### config.mk
export PLATFORM = asap7
export DESIGN_NAME = rps_input_conditioner
export DESIGN_NICKNAME = d
export VERILOG_FILES = /design/src/rtl/rps_input_conditioner.sv
export SDC_FILE = /design/constraint.sdc
export NUM_CORES = 1
export LEC_CHECK = 0
export ABC_CLOCK_PERIOD_IN_PS = 1278
export BUFFER_PORTS_ARGS = -buffer_cell BUFx2_ASAP7_75t_R
export CAP_MARGIN = 20
export CORE_MARGIN = 1
export CORE_UTILIZATION = 51
export CORNER = WC
export DETAILED_ROUTE_END_ITERATION = 8
export GPL_TIMING_DRIVEN = 0
export MAX_ROUTING_LAYER = M5
export PLACE_DENSITY = 0.7
export SETUP_SLACK_MARGIN = 5.0
export SKIP_LAST_GASP = 1
export SLEW_MARGIN = 10
export SYNTH_ARGS = -nofsm -noshare
export SYNTH_HDL_FRONTEND = slang
export SYNTH_SLANG_ARGS = --single-unit
### constraint.sdc
# times in ps, capacitances in fF
create_clock -name CLK -period 1278 [get_ports CLK]
set_clock_uncertainty 5 [all_clocks]
set_input_delay 191.7 -clock CLK [delete_from_list [all_inputs] [get_ports CLK]]
set_output_delay 191.7 -clock CLK [all_outputs]
set_load 2 [all_outputs]
### src/rtl/rps_input_conditioner.sv
// Button/PMOD front end: 2-flop sync, per-choice debounce, single-event FSM. PMOD merge with RPS_PMOD_EN.
// Latency: CHOICE_VALID DEBOUNCE_LEN+2 edges after the first edge sampling a press; all outputs registered.
// Backpressure: none; events are one-cycle pulses, re-trigger held off until release plus HOLDOFF cycles.
module rps_input_conditioner #(
  parameter int DEBOUNCE_LEN = 120000,
  parameter int HOLDOFF      = 1200000
) (
  input  logic       CLK,
  input  logic       RST,
  input  logic       BTN1,
  input  logic       BTN2,
  input  logic       BTN3,
  input  logic       P1A1,
  input  logic       P1A2,
  input  logic       P1A3,
  output logic       CHOICE_VALID,
  output logic [1:0] CHOICE,
  output logic       ANY_HELD,
  output logic       CONFLICT
);

  localparam int CW = (DEBOUNCE_LEN > 2) ? $clog2(DEBOUNCE_LEN) : 1;
  localparam int HW = (HOLDOFF > 1) ? $clog2(HOLDOFF) : 1;
  localparam logic [CW-1:0] DB_MAX  = CW'(DEBOUNCE_LEN - 1);
  localparam logic [HW-1:0] CD_LOAD = HW'(HOLDOFF - 1);

  typedef enum logic [1:0] {
    ST_IDLE,
    ST_HELD,
    ST_COOL
  } state_t;

  logic [2:0] btn_s1, btn_s2;
  logic [2:0] raw;

  always_ff @(posedge CLK) begin
    if (RST) begin
      btn_s1 <= '0;
      btn_s2 <= '0;
    end else begin
      btn_s1 <= {BTN3, BTN2, BTN1};
      btn_s2 <= btn_s1;
    end
  end

`ifdef RPS_PMOD_EN
  // PMOD switches are active-low, so their idle level is 1.
  logic [2:0] pmod_s1, pmod_s2;

  always_ff @(posedge CLK) begin
    if (RST) begin
      pmod_s1 <= '1;
      pmod_s2 <= '1;
    end else begin
      pmod_s1 <= {P1A3, P1A2, P1A1};
      pmod_s2 <= pmod_s1;
    end
  end

  assign raw = btn_s2 | ~pmod_s2;
`else
  logic pmod_unused;
  assign pmod_unused = ^{P1A1, P1A2, P1A3};
  assign raw = btn_s2;
`endif

  logic [CW-1:0] db_cnt [3];
  logic [2:0]    stable;

  always_ff @(posedge CLK) begin
    if (RST) begin
      stable <= '0;
      for (int i = 0; i < 3; i++) db_cnt[i] <= '0;
    end else begin
      for (int i = 0; i < 3; i++) begin
        if (raw[i] == stable[i]) begin
          db_cnt[i] <= '0;
        end else if (db_cnt[i] == DB_MAX) begin
          stable[i] <= ~stable[i];
          db_cnt[i] <= '0;
        end else begin
          db_cnt[i] <= db_cnt[i] + CW'(1);
        end
      end
    end
  end

  logic any_stable, multi_stable;
  assign any_stable   = |stable;
  assign multi_stable = (stable[0] & stable[1]) | (stable[0] & stable[2]) | (stable[1] & stable[2]);

  state_t        state_q, state_d;
  logic [HW-1:0] cool_q, cool_d;
  logic [1:0]    choice_d;
  logic          vld_d, conf_d;

  always_comb begin
    state_d  = state_q;
    cool_d   = cool_q;
    choice_d = CHOICE;
    vld_d    = 1'b0;
    conf_d   = 1'b0;
    case (state_q)
      ST_IDLE: begin
        if (any_stable) begin
          if (stable[0])      choice_d = 2'd1;
          else if (stable[1]) choice_d = 2'd2;
          else                choice_d = 2'd3;
          vld_d   = 1'b1;
          conf_d  = multi_stable;
          state_d = ST_HELD;
        end
      end
      ST_HELD: begin
        if (!any_stable) begin
          cool_d  = CD_LOAD;
          state_d = ST_COOL;
        end
      end
      ST_COOL: begin
        // A re-press during cooldown goes back to HELD silently.
        if (any_stable) begin
          state_d = ST_HELD;
        end else if (cool_q == '0) begin
          choice_d = 2'd0;
          state_d  = ST_IDLE;
        end else begin
          cool_d = cool_q - HW'(1);
        end
      end
      default: begin
        state_d = ST_IDLE;
      end
    endcase
  end

  always_ff @(posedge CLK) begin
    if (RST) begin
      state_q      <= ST_IDLE;
      cool_q       <= '0;
      CHOICE       <= 2'd0;
      CHOICE_VALID <= 1'b0;
      CONFLICT     <= 1'b0;
      ANY_HELD     <= 1'b0;
    end else begin
      state_q      <= state_d;
      cool_q       <= cool_d;
      CHOICE       <= choice_d;
      CHOICE_VALID <= vld_d;
      CONFLICT     <= conf_d;
      ANY_HELD     <= any_stable;
    end
  end

endmodule

==> results of run 1 <==
-- cell type report --
type / instances / area [µm²]
Timing Repair Buffer: 9 / 0.6561
Clock inverter: 4 / 0.6124
Tap cell: 78 / 2.274
Inverter: 35 / 1.531
Sequential cell: 88 / 25.66
Multi-Input combinational cell: 296 / 29.77
Buffer: 33 / 2.581
Fill cell: 603 / 48.07
Clock buffer: 12 / 1.997
-- sequential cells by signal, summed over array words and instances, names as in the netlist --
register	cells
db_cnt	51
stable	3
CHOICE_VALID	1
state_q	2
cool_q	21
btn_s1	3
btn_s2	3
CONFLICT	1
CHOICE	2
ANY_HELD	1
-- where the power goes --
| part | switching (W) | leakage, nW | internal (W) |
|---|---|---|---|
| clock | 0.0000237 | 46.7 | 0.0000266 |
| combinational | 0.00000127 | 622 | 0.000000871 |
| sequential | 0.000000212 | 222 | 0.0000639 |
-- cell usage after synthesis (13+ instances only) --
master / instances / area share
OA211x2: 13 / 0.025
AND3x1: 49 / 0.072
AND2x2: 24 / 0.035
AO21x1: 15 / 0.022
DFFHQNx1: 88 / 0.43
NAND2x1: 46 / 0.068
OR3x1: 27 / 0.040
INVx1: 35 / 0.026
AND4x1: 22 / 0.038
NOR2x1: 14 / 0.021
BUFx2: 27 / 0.033
-- through the flow --
| step | hold slack (ps) | power (W) | instance area (µm²) | utilization | std cells |
|---|---|---|---|---|---|
| 2_1_floorplan | 66.70 | 0.00006935 | 59.54 | - | 452 |
| 3_3_place_gp | 67.12 | 0.00006989 | 62.48 | 0.5521 | 539 |
| 3_5_place_dp | 67.46 | 0.00006991 | 62.48 | 0.5521 | 539 |
| 4_1_cts | 61.46 | 0.0001182 | 65.09 | 0.5752 | 555 |
| 5_1_grt | 63.30 | 0.0001201 | 65.09 | 0.5752 | 555 |
| 6_report | 60.80 | 0.0001174 | 65.09 | 0.5752 | 555 |
-- cells by family (layout without fill, tap and decap cells) --
| group | count (synthesis) | count (layout) | share of synthesized area |
|---|---|---|---|
| flip-flops | 88 | 88 | 0.4310 |
| XOR/XNOR | 14 | 14 | 0.03771 |
| AO/OA/AOI/OAI | 59 | 59 | 0.1107 |
| AND/OR/NAND/NOR | 222 | 222 | 0.3494 |
| buffers and inverters | 68 | 93 | 0.06905 |
| adder cells (fa/ha/maj) | 1 | 1 | 0.002204 |
-- layer usage --
metal / vias to the layer above / GRT usage / wire (µm)
M7: - / - / 0
M6: 0 / - / 0
M5: 0 / 0.02859 / 21
M4: 18 / 0.01676 / 48
M3: 111 / 0.1327 / 427
M2: 2060 / 0.1616 / 394
M1: 1597 / - / -
-- worst paths after layout --
check	end
setup / recovery	db_cnt[1][15]
hold / removal	btn_s2[1]
setup reg to reg	db_cnt[1][15]
hold reg to reg	btn_s2[1]
==> results.txt, run 1 <==
The run finished with clean final reports. For the die footprint, the log shows 164.0 µm². The most numerous cell type found on the critical path is OR5x1.

In the layout the commonest cells are 88 x DFFHQNx1, 49 x AND3x1, 46 x NAND2x1. The yosys synthesis warning count came out at 1. The vertical extent of the die came out at 12.81 µm. Dividing the detail-routed wire length by the instance count gives 1.607 µm.

The via count of the first global-routing pass is 3539. The library cell used most frequently in the layout, excluding fill and tap cells, is DFFHQNx1. The net count of the finished layout is 480. After clock tree synthesis, the clock-pin slew on the worst setup and hold paths is 41 ps.

The tools report the unique cell type count in the Yosys netlist as 31. STA classifies the critical path startpoint as a flop. The startpoint of the most critical register-to-register path is db_cnt[1][3]. The run gives 0.6940 as the relative slew slack. The number of instances on the worst hold path is 1. Counting every net in the synthesized netlist gives 460. For this design the ratio of total power to cell area is 1803 nW/µm². Among cell families on the critical path, the largest total delay comes from simple AND/OR/NAND/NOR gates.

The tools report the minimum setup slack after placement as 762.5 ps. Clock tree synthesis selected as its root buffer the cell BUFx4. The worst register-to-register path has a depth of 7. The number of max-capacitance violations reported is 0, and the maximum buffer depth of the clock tree is 2. STA classifies the critical path endpoint as a flop. Setup repair after global routing left no endpoint under its margin.

The worst-case IR drop observed on VDD is 1.099 mV. Walking the worst path, the cells encountered are OR5x1 > BUFx3 > OR4x1 > BUFx6f > OR5x1 > XOR2x2 > AND2x4. The half-perimeter wire length after detailed placement is 621.7 µm.

The run gives 1.509 mm as the global-route wire length before repair. The final-report setup violation count is 0. The tools report the total overflow reported by the global router as 0. The ratio of final minimum period to clock period came out at 0.4064. After synthesis, the mean cell area works out to 0.1317 µm². The worst setup path is of the reg -> reg kind.

From left edge to right edge, the die measures 12.81 µm. For this block, the via count after detailed routing is 3786. Data arrival time at the worst-slack endpoint: 593 ps.

The source-to-sink clock delay at the later pin of the worst-skew pair is 97 ps. The fraction of registers with async set or reset after synthesis was 0; the netlist area before placement was 59.55 µm². Compared with the post-synthesis result, the final layout area differs by 9.304%. The tools report the hold path startpoint as btn_s1[1]. The initial core utilization was 0.5262; the required time of the critical path was 1351 ps. The count of buffers added on input and output ports is 9. TritonCTS built the clock tree. For the number of setup buffers added after CTS, the log shows 0. After routing, the total negative slack on setup checks comes to 0 ps.

For the number of cells upsized or downsized after cts, the log shows 0. The tools report the first-pass iteration count of the detailed router as 4. Once routing completed, OpenROAD measured the worst setup slack at 758.7 ps.

The logs give 890.5 nW for the cell leakage power and 759 ps for the slack of the worst reg-to-reg path. The critical path runs through a total of 7 cells. The start point of the critical path was db_cnt[1][3]. The tools report the count of hold buffers inserted by post-cts repair as 0. At the pin with the least slew margin, the transition time is 97.91 ps. The worst path in the final design needs a cycle of 519.3 ps, including I/O delays and setup. In this run, the number of DRC markers left after iteration 0 of detailed routing was 73. The fraction of final layout cells with drive strength greater than 1 is 0.2621, and the total number of clock tree sinks is 88.

The final number of max-transition violations is 0. 13 I/O pins were placed. Synthesis handed over a netlist of 452 instances.

The critical path's largest stage delay came out at 100 ps. The critical path contains buffers and inverters numbering 2 combined. Final number of hold-violating endpoints: 0. The H-tree was split into 3 levels. Counting the buffers created by CTS gives 9. In the routed layout, each cell is associated on average with a via count of 6.822.

Among all flip-flop cells after synthesis, the most frequent one is DFFHQNx1. The number of routed nets with antenna violations was 0; the pin count of the biggest net entering global routing was 17. The initialized floorplan defines 39 standard-cell rows. Type of the tightest min-delay check: reg -> reg.

The global-route total usage across every layer is 0.09031, and the synthesis-stage register bit count is 88. The timing-limited maximum frequency came out at 1.926 GHz. The repair_antennas step left the layout with diodes totalling 0. Among all stages on the critical path, the largest delay is contributed by DFFHQNx1.

For the sequential share of the synthesized area, the log shows 0.4310. The weighted congestion reported at the end of routability-driven placement is 0.5606. The number of DRC violations after detailed routing came out at 0.

The placeable core region was 113.2 µm². Summed over all layers, the routed wires come to 892 µm. The largest fanout on the critical path was 8.
Note: power is estimated with default switching activity, not from simulation.
==> run 2, diff against run 1 <==
--- a/config.mk
+++ b/config.mk
@@ -5,7 +5,7 @@
 export SDC_FILE = /design/constraint.sdc
 export NUM_CORES = 1
 export LEC_CHECK = 0
-export ABC_CLOCK_PERIOD_IN_PS = 1278
+export ABC_CLOCK_PERIOD_IN_PS = 430
 export BUFFER_PORTS_ARGS = -buffer_cell BUFx2_ASAP7_75t_R
 export CAP_MARGIN = 20
 export CORE_MARGIN = 1
@@ -14,7 +14,7 @@
 export DETAILED_ROUTE_END_ITERATION = 8
 export GPL_TIMING_DRIVEN = 0
 export MAX_ROUTING_LAYER = M5
-export PLACE_DENSITY = 0.7
+export PLACE_DENSITY = 0.72
 export SETUP_SLACK_MARGIN = 5.0
 export SKIP_LAST_GASP = 1
 export SLEW_MARGIN = 10
==> constraint.sdc (replaced) <==
# times in ps, capacitances in fF
create_clock -name CLK -period 430 [get_ports CLK]
set_clock_uncertainty 5 [all_clocks]
set_input_delay 64.5 -clock CLK [delete_from_list [all_inputs] [get_ports CLK]]
set_output_delay 64.5 -clock CLK [all_outputs]
set_load 2 [all_outputs]
==> run 2 against run 1 <==
The run now ends with setup timing unresolved. Register-to-register slack got worse by 770 ps. Non-clock buffer count increased by 67. Via count increased by 7.4%. First-iteration DRC count increased by 40%.
==> results.txt, run 2 (synthesis results as in run 1) <==
The power density relative to cell area was 4565 nW/µm². The cell leakage power is 1064 nW. For the total overflow reported by the global router, the log shows 0. The tools report the source-to-sink clock delay at the later pin of the worst-skew pair as 96 ps. The worst hold path passes through 3 cells. The cell repeated most along the worst path is OR5x1. At the end of routability-driven placement, the weighted congestion stood at 0.5530. The HPWL after detailed placement is 623.9 µm. The global-route total usage across every layer came out at 0.09681.

TritonCTS built the clock tree. The run gives 0 as the number of routed nets with antenna violations. Leaving out fill and tap cells, the most frequent cell in the layout is DFFHQNx1. Kind of start point of the critical path: a flop. db_cnt holds more flip-flops than any other register.

The worst path setup slack after routing is -11.22 ps, and the routed length on M3 is 505 µm. After clock tree synthesis, the clock-pin slew on the worst setup and hold paths is 42 ps. Setup violations remaining at the end of the flow were counted as 4. Data on the critical path arrives at its endpoint at 517 ps.

The logs give 30.60 µm² for the multi-input logic area and 0.0003268 W for the post-layout total power. Including well taps, the total number of placed cells is 539. The via count of the first global-routing pass is 3687, and the slack of the worst reg-to-reg path is -11 ps. The tools report the final antenna diode count as 0. The maximum buffer depth of the clock tree was 2; the fill cell instance count of the final layout was 587.

The slowest stage of the critical path belongs to the cell OR5x1. At the end of the flow, the number of nets in the layout was 547. The worst hold path begins at BTN2. The setup path with the least slack is of type reg -> reg.

The startpoint of the most critical register-to-register path is db_cnt[1][3]. Derived from the worst setup path, the maximum achievable clock frequency is 2.266 GHz. The H-tree was split into 3 levels. IR analysis of the VDD net gives a maximum drop of 2.761 mV.

The ratio of final minimum period to clock period works out to 1.026. The fraction of final layout cells with drive strength greater than 1 is 0.3768, and the global-route wire length before repair is 1.624 mm. The worst register-to-register path ends at db_cnt[1][15]. The region available for standard cell placement spans 113.2 µm².

The kind of capture point of the worst setup path is a flop. The relative area change from synthesis to final layout came out at 20.22%. Data on the critical path is required at its endpoint by 506 ps. Type of the tightest min-delay check: in -> reg. The number of max-capacitance violations reported is 0.

Detailed routing placed a total of 60 µm of wire on M4. The number of buffers added by the clock tree synthesis step came out at 9. The tools report the initial core utilization as 0.5262. The largest registers in the layout are db_cnt: 51 flops, cool_q: 21 flops. The first detailed-routing pass ran for 4 iterations. The die covers 164.0 µm². The checks that failed: setup timing. Pin placement for this block handled 13 I/O pins.

For the worst flop-to-flop path, the logic depth is 5. The combined flip-flop and latch cell area was 25.66 µm²; the relative slew slack was 0.6634. Of all nets on the critical path, the largest fanout is 4.

Final number of hold-violating endpoints: 0. In the final routing, the length of wire on M2 measures 422 µm. The die is 12.81 µm wide. The floorplan has 39 rows. The minimum setup slack after placement came out at -83.63 ps. Final standard cell count with taps included and fillers excluded: 622. The smallest clock period supported by the final layout is computed as 441.2 ps.

The library cells used most frequently in the layout, excluding fill and tap cells, are 88 x DFFHQNx1, 82 x BUFx2, 47 x AND3x1. The vertical extent of the die was 12.81 µm; the number of flip-flops in the largest register was 51. Walking the worst path, the cells encountered are OR5x1 > OR4x1 > OR5x1 > XOR2x2 > AND2x4. On the worst path, the slowest cell contributes a delay of 95 ps.

After detailed routing, the number of vias per cell comes to 6.539. For this design, the sink count on the clock tree is 88. The number of DRC violations after detailed routing is 0.

The clock root buffer was BUFx4. The final number of max-transition violations was 0; the pin count of the biggest net entering global routing was 16. For the total vias in the final route, the log shows 4067. The tools report the total length of routed wires as 1.006 mm. Dividing the detail-routed wire length by the instance count gives 1.617 µm. Setup repair after global routing could not meet its margin everywhere. At the pin with the least slew margin, the transition time is 107.7 ps.

For the count of routing violations after the opening detailed-route iteration, the log shows 102. The tools report the worst hold path endpoint as btn_s1[1]. The run finished, with violations left. The count of input and output buffers came out at 9.
run 2: changes by cell type in the layout (fill, tap and decap cells not counted), sizes merged:
cell,delta
BUF,+67
run 2: critical path: cells and delay by family (launching register included):
family,cells,cell delay (ps)
simple gates,4,273
flops,1,90
xor+xnor,1,60
run 2: worst max-delay path by stage:
stage,from,to,slack [ps]
global placement,db_cnt[1][3],db_cnt[1][15],-84
global route,db_cnt[0][4],db_cnt[0][15],-23
CTS,db_cnt[1][4],db_cnt[1][15],-59
floorplan,db_cnt[1][0],db_cnt[1][15],-71
detailed placement,db_cnt[1][0],db_cnt[1][15],-84
finish,db_cnt[1][3],db_cnt[1][15],-11
run 2: power breakdown:
group | switching, W | internal, W | total [W]
Combinational | 0.00000456 | 0.00000373 | 0.00000910
Sequential | 0.000000439 | 0.000190 | 0.000191
Clock | 0.0000682 | 0.0000590 | 0.000127
Total | 0.0000732 | 0.000253 | 0.000327
run 2: what timing repair did:
item                       4_1_cts  5_1_grt
setup endpoints to repair       54       63
pin swaps                       24       21
hold buffers                     3        0
resized for setup               23       17
hold endpoints to repair         3        0
gates cloned                     2        1
setup buffers                   39       30
run 2: through the flow:
stage,setup TNS [ps],hold slack [ps],utilization,area (µm²)
floorplan,-285.8,66.70,-,60.10
global placement,-1012,67.23,0.5570,63.03
detailed placement,-1049,67.27,0.5570,63.03
CTS,-357.2,10.78,0.6118,69.23
global route,-158.1,5.876,0.6327,71.59
finish,-32.39,13.77,0.6327,71.59
run 2: per-layer routing:
| metal | vias to the layer above | part of all wire | GRT usage |
|---|---|---|---|
| M1 | 1729 | - | - |
| M2 | 2167 | 0.42 | 0.1741 |
| M3 | 150 | 0.50 | 0.1474 |
| M4 | 21 | 0.060 | 0.01700 |
| M5 | 0 | 0.018 | 0.02383 |
| M6 | 0 | 0 | - |
| M7 | - | 0 | - |
run 2: cell type report:
type | count | area share
Sequential cell | 88 | 0.3585
Clock buffer | 12 | 0.02220
Buffer | 25 | 0.03849
Tap cell | 78 | 0.03177
Clock inverter | 4 | 0.008350
Multi-Input combinational cell | 296 | 0.4275
Inverter | 35 | 0.02138
Timing Repair Buffer | 84 | 0.09185
==> run 3, diff against run 2 <==
--- a/config.mk
+++ b/config.mk
@@ -12,8 +12,6 @@
 export CORE_UTILIZATION = 51
 export CORNER = WC
 export DETAILED_ROUTE_END_ITERATION = 8
-export GPL_TIMING_DRIVEN = 0
-export MAX_ROUTING_LAYER = M5
 export PLACE_DENSITY = 0.72
 export SETUP_SLACK_MARGIN = 5.0
 export SKIP_LAST_GASP = 1
==> constraint.sdc (replaced) <==
# times in ps, capacitances in fF
create_clock -name CLK -period 430 [get_ports CLK]
set_clock_uncertainty 5 [all_clocks]
set_input_delay 64.5 -clock CLK [delete_from_list [all_inputs] [get_ports CLK]]
set_output_delay 64.5 -clock CLK [all_outputs]
set_load 10 [all_outputs]
==> run 3 against run 2 <==
The flow now finishes without violations. Sequential share of layout area up 2.0 points. Global-route usage shrank 2.6 points. Register-to-register slack better by 13 ps. Final cell count decreased by 5.6%. Wire length is 7.4% lower. Non-clock buffer count down 37. First-iteration DRC count down 15%. Clock power down 18%. Sequential power about the same. Hold slack improved by 3.9 ps. Critical path depth did not move. Final area shrank 5.4%.
==> results.txt, run 3 (synthesis results as in run 1) <==
The run finished with clean final reports. The tools report the final-report setup violation count as 0. The initial core utilization is 0.5262, and the number of DRC violations after detailed routing is 0.

The tool flagged a number of max-cap violations equal to 0. The final layout contains 514 nets. The worst IR drop on VDD came out at 1.866 mV. The largest registers in the layout are db_cnt: 51 flops, cool_q: 21 flops. The worst hold path passes through 3 cells. For the final number of max-transition violations, the log shows 0.

For the worst-skew pair, the clock arrives at the later sink with an insertion delay of 94 ps. The tools report the kind of start point of the critical path as a flop. Clock tree synthesis found a total of 88 sinks.

The weighted congestion reported at the end of routability-driven placement came out at 0.5128. Worst hold path endpoint: btn_s1[2]. The worst register-to-register path ends at db_cnt[1][15]. In this run, CTS created clock tree buffers numbering 9. Summed over all layers, the routed wires come to 932 µm.

The per-cell routed wire length is 1.588 µm. The tree is rooted in a BUFx4. In this design, the critical path's most frequently occurring cell is OR5x1. The critical path goes through OR5x1 > OR4x1 > OR5x1 > XOR2x2 > AND2x4. The library cells used most frequently in the layout, excluding fill and tap cells, are 88 x DFFHQNx1, 66 x BUFx2, 48 x AND3x1. The slowest library cell on the worst path was OR5x1. The critical path is of the reg -> reg type. Relative area change from synthesis to final layout: 13.79%.

In this run the worst path has a maximum fanout of 4. The slack of the worst reg-to-reg path is 1 ps. The vertical extent of the die was 12.81 µm.

After legalization and detailed placement, the total HPWL measured 617.8 µm. Once placement finished, the instance area stood at 64.11 µm². Using the TritonRoute via totals, the vias-per-cell ratio works out to 6.714. After detailed placement, the design holds a cell count of 560. The analysis attributes to cell leakage a power of 929.8 nW. The via count of the first global-routing pass is 3689, and the number of flip-flops in the largest register is 51. Detailed routing inserted a total of 3941 vias. TritonCTS built the clock tree. After filler insertion, the fill cell instance count of the layout stands at 568. The count of input and output buffers works out to 9. For the worst flop-to-flop path, the logic depth is 5. Measured along the x axis, the die boundary spans 12.81 µm. The required time of the critical path was 500 ps.

The fraction of final layout cells with drive strength greater than 1 was 0.3222; the ratio of final minimum period to clock period was 0.9970. For the final number of hold-violating endpoints, the log shows 0. In this run the number of H-tree levels came out at 3.

The power density relative to cell area is 4478 nW/µm², and the wire length on M4 is 53 µm. Hold path startpoint: BTN3. For the relative slew slack, the log shows 0.3874. M2 routed wirelength after detailed routing: 398 µm.

13 I/O pins were placed. The measured slew at the worst slew-check pin was 196.0 ps; the placeable core region was 113.2 µm². The run gives 2 as the first-pass iteration count of the detailed router.

The die covers 164.0 µm². After clock tree synthesis, the clock-pin slew on the worst setup and hold paths is 37 ps. The most flop-heavy register was db_cnt. With fillers left out, the area of the finished cells amounts to 67.75 µm². On the worst path, the slowest cell contributes a delay of 95 ps. Data arrives at the worst endpoint at 499 ps. Wire segments on M3 add up to 456 µm in the final route.

The tools report the final standard cell count with taps included and fillers excluded as 587. The first global-routing pass estimated 1.563 mm of wire. The multi-input logic area came out at 31.42 µm². Setup repair after global routing could not meet its margin everywhere. Final antenna diode count: 0. The worst register-to-register path begins at db_cnt[1][3]. The type of the tightest min-delay check was in -> reg. The global-route total usage across every layer was 0.07101.

In the final layout, flip-flops and latches occupy 25.66 µm². The worst setup path is captured at a flop. The time the worst path needs with I/O delays and setup works out to 428.7 ps. Timing would allow up to 2.333 GHz. The run gives 24 as the pin count of the biggest net entering global routing. The commonest non-fill, non-tap cell in the layout is DFFHQNx1.

The count of routing violations after the opening detailed-route iteration was 87; the number of routed nets with antenna violations was 0. The total overflow left after global routing is 0. In this run the deepest clock path goes through 2 buffers.

The number of placement rows is 39.
-- run 3: cell types whose count changed in the layout (fill, tap and decap cells not counted), moves of 2 or more --
cell     change
BUFx6f      -11
BUFx3        -6
BUFx12f      -2
AND4x2       -2
INVx3        -2
NOR3x2       +4
BUFx2       -16
AND4x1       +2
-- run 3: what timing repair did --
| item | in CTS | in global routing |
|---|---|---|
| resized for setup | 5 | 8 |
| setup buffers | 0 | 6 |
| pin swaps | 6 | 8 |
| hold buffers | 3 | 0 |
| hold endpoints to repair | 3 | 0 |
| cloned | 2 | 2 |
| endpoints found under the setup margin | 49 | 40 |
-- run 3: area by class of cell --
cell class                 count  share of cell area
tap                           78             0.03357
timing repair buffer          72             0.07984
inverter                      35             0.02260
multi-input combinational    300              0.4637
clock buffer                  14             0.02152
sequential                    88              0.3787
-- run 3: worst max-delay path, delay by kind of cell, from the launching register on --
kind	cells	cell delay, ps
and+or+nand+nor	4	261
DFF	1	84
xor gates and xnor gates	1	60
-- run 3: per-stage QoR --
stage	hold WS (ps)	setup WS [ps]	setup TNS, ps	total power [W]	util
after floorplan	66.70	-70.79	-285.8	0.0002046	-
after global placement	66.87	-17.61	-167.4	0.0002056	0.5666
after detailed placement	67.08	-23.06	-329.6	0.0002057	0.5666
after CTS	16.13	-5.029	-19.36	0.0003038	0.5890
after global routing	9.700	-11.86	-32.58	0.0003107	0.5988
final	17.68	1.285	0	0.0003034	0.5988
-- run 3: worst max path at each step --
stage                       from             to  cells past startpoint
floorplan           db_cnt[1][0]  db_cnt[1][15]                      7
global placement    db_cnt[0][4]  db_cnt[0][15]                      6
detailed placement  db_cnt[0][4]   db_cnt[0][1]                      6
CTS                 db_cnt[0][4]   db_cnt[0][1]                      6
global route        db_cnt[1][2]  db_cnt[1][15]                      5
finish              db_cnt[1][3]  db_cnt[1][15]                      5
-- run 3: routing by layer --
| metal | share of wire | global-route usage |
|---|---|---|
| M7 | 0 | 0 |
| M6 | 0 | 0 |
| M5 | 0.024 | 0.02659 |
| M4 | 0.057 | 0.01749 |
| M3 | 0.49 | 0.1370 |
| M2 | 0.43 | 0.1665 |
-- run 3: report_power, final --
| group | internal (W) | leakage [nW] | switching (W) | total (W) |
|---|---|---|---|---|
| logic | 0.00000294 | 684 | 0.00000505 | 0.00000867 |
| registers | 0.000190 | 222 | 0.000000445 | 0.000191 |
| clock network | 0.0000457 | 23.8 | 0.0000580 | 0.000104 |
| total | 0.000239 | 930 | 0.0000635 | 0.000303 |
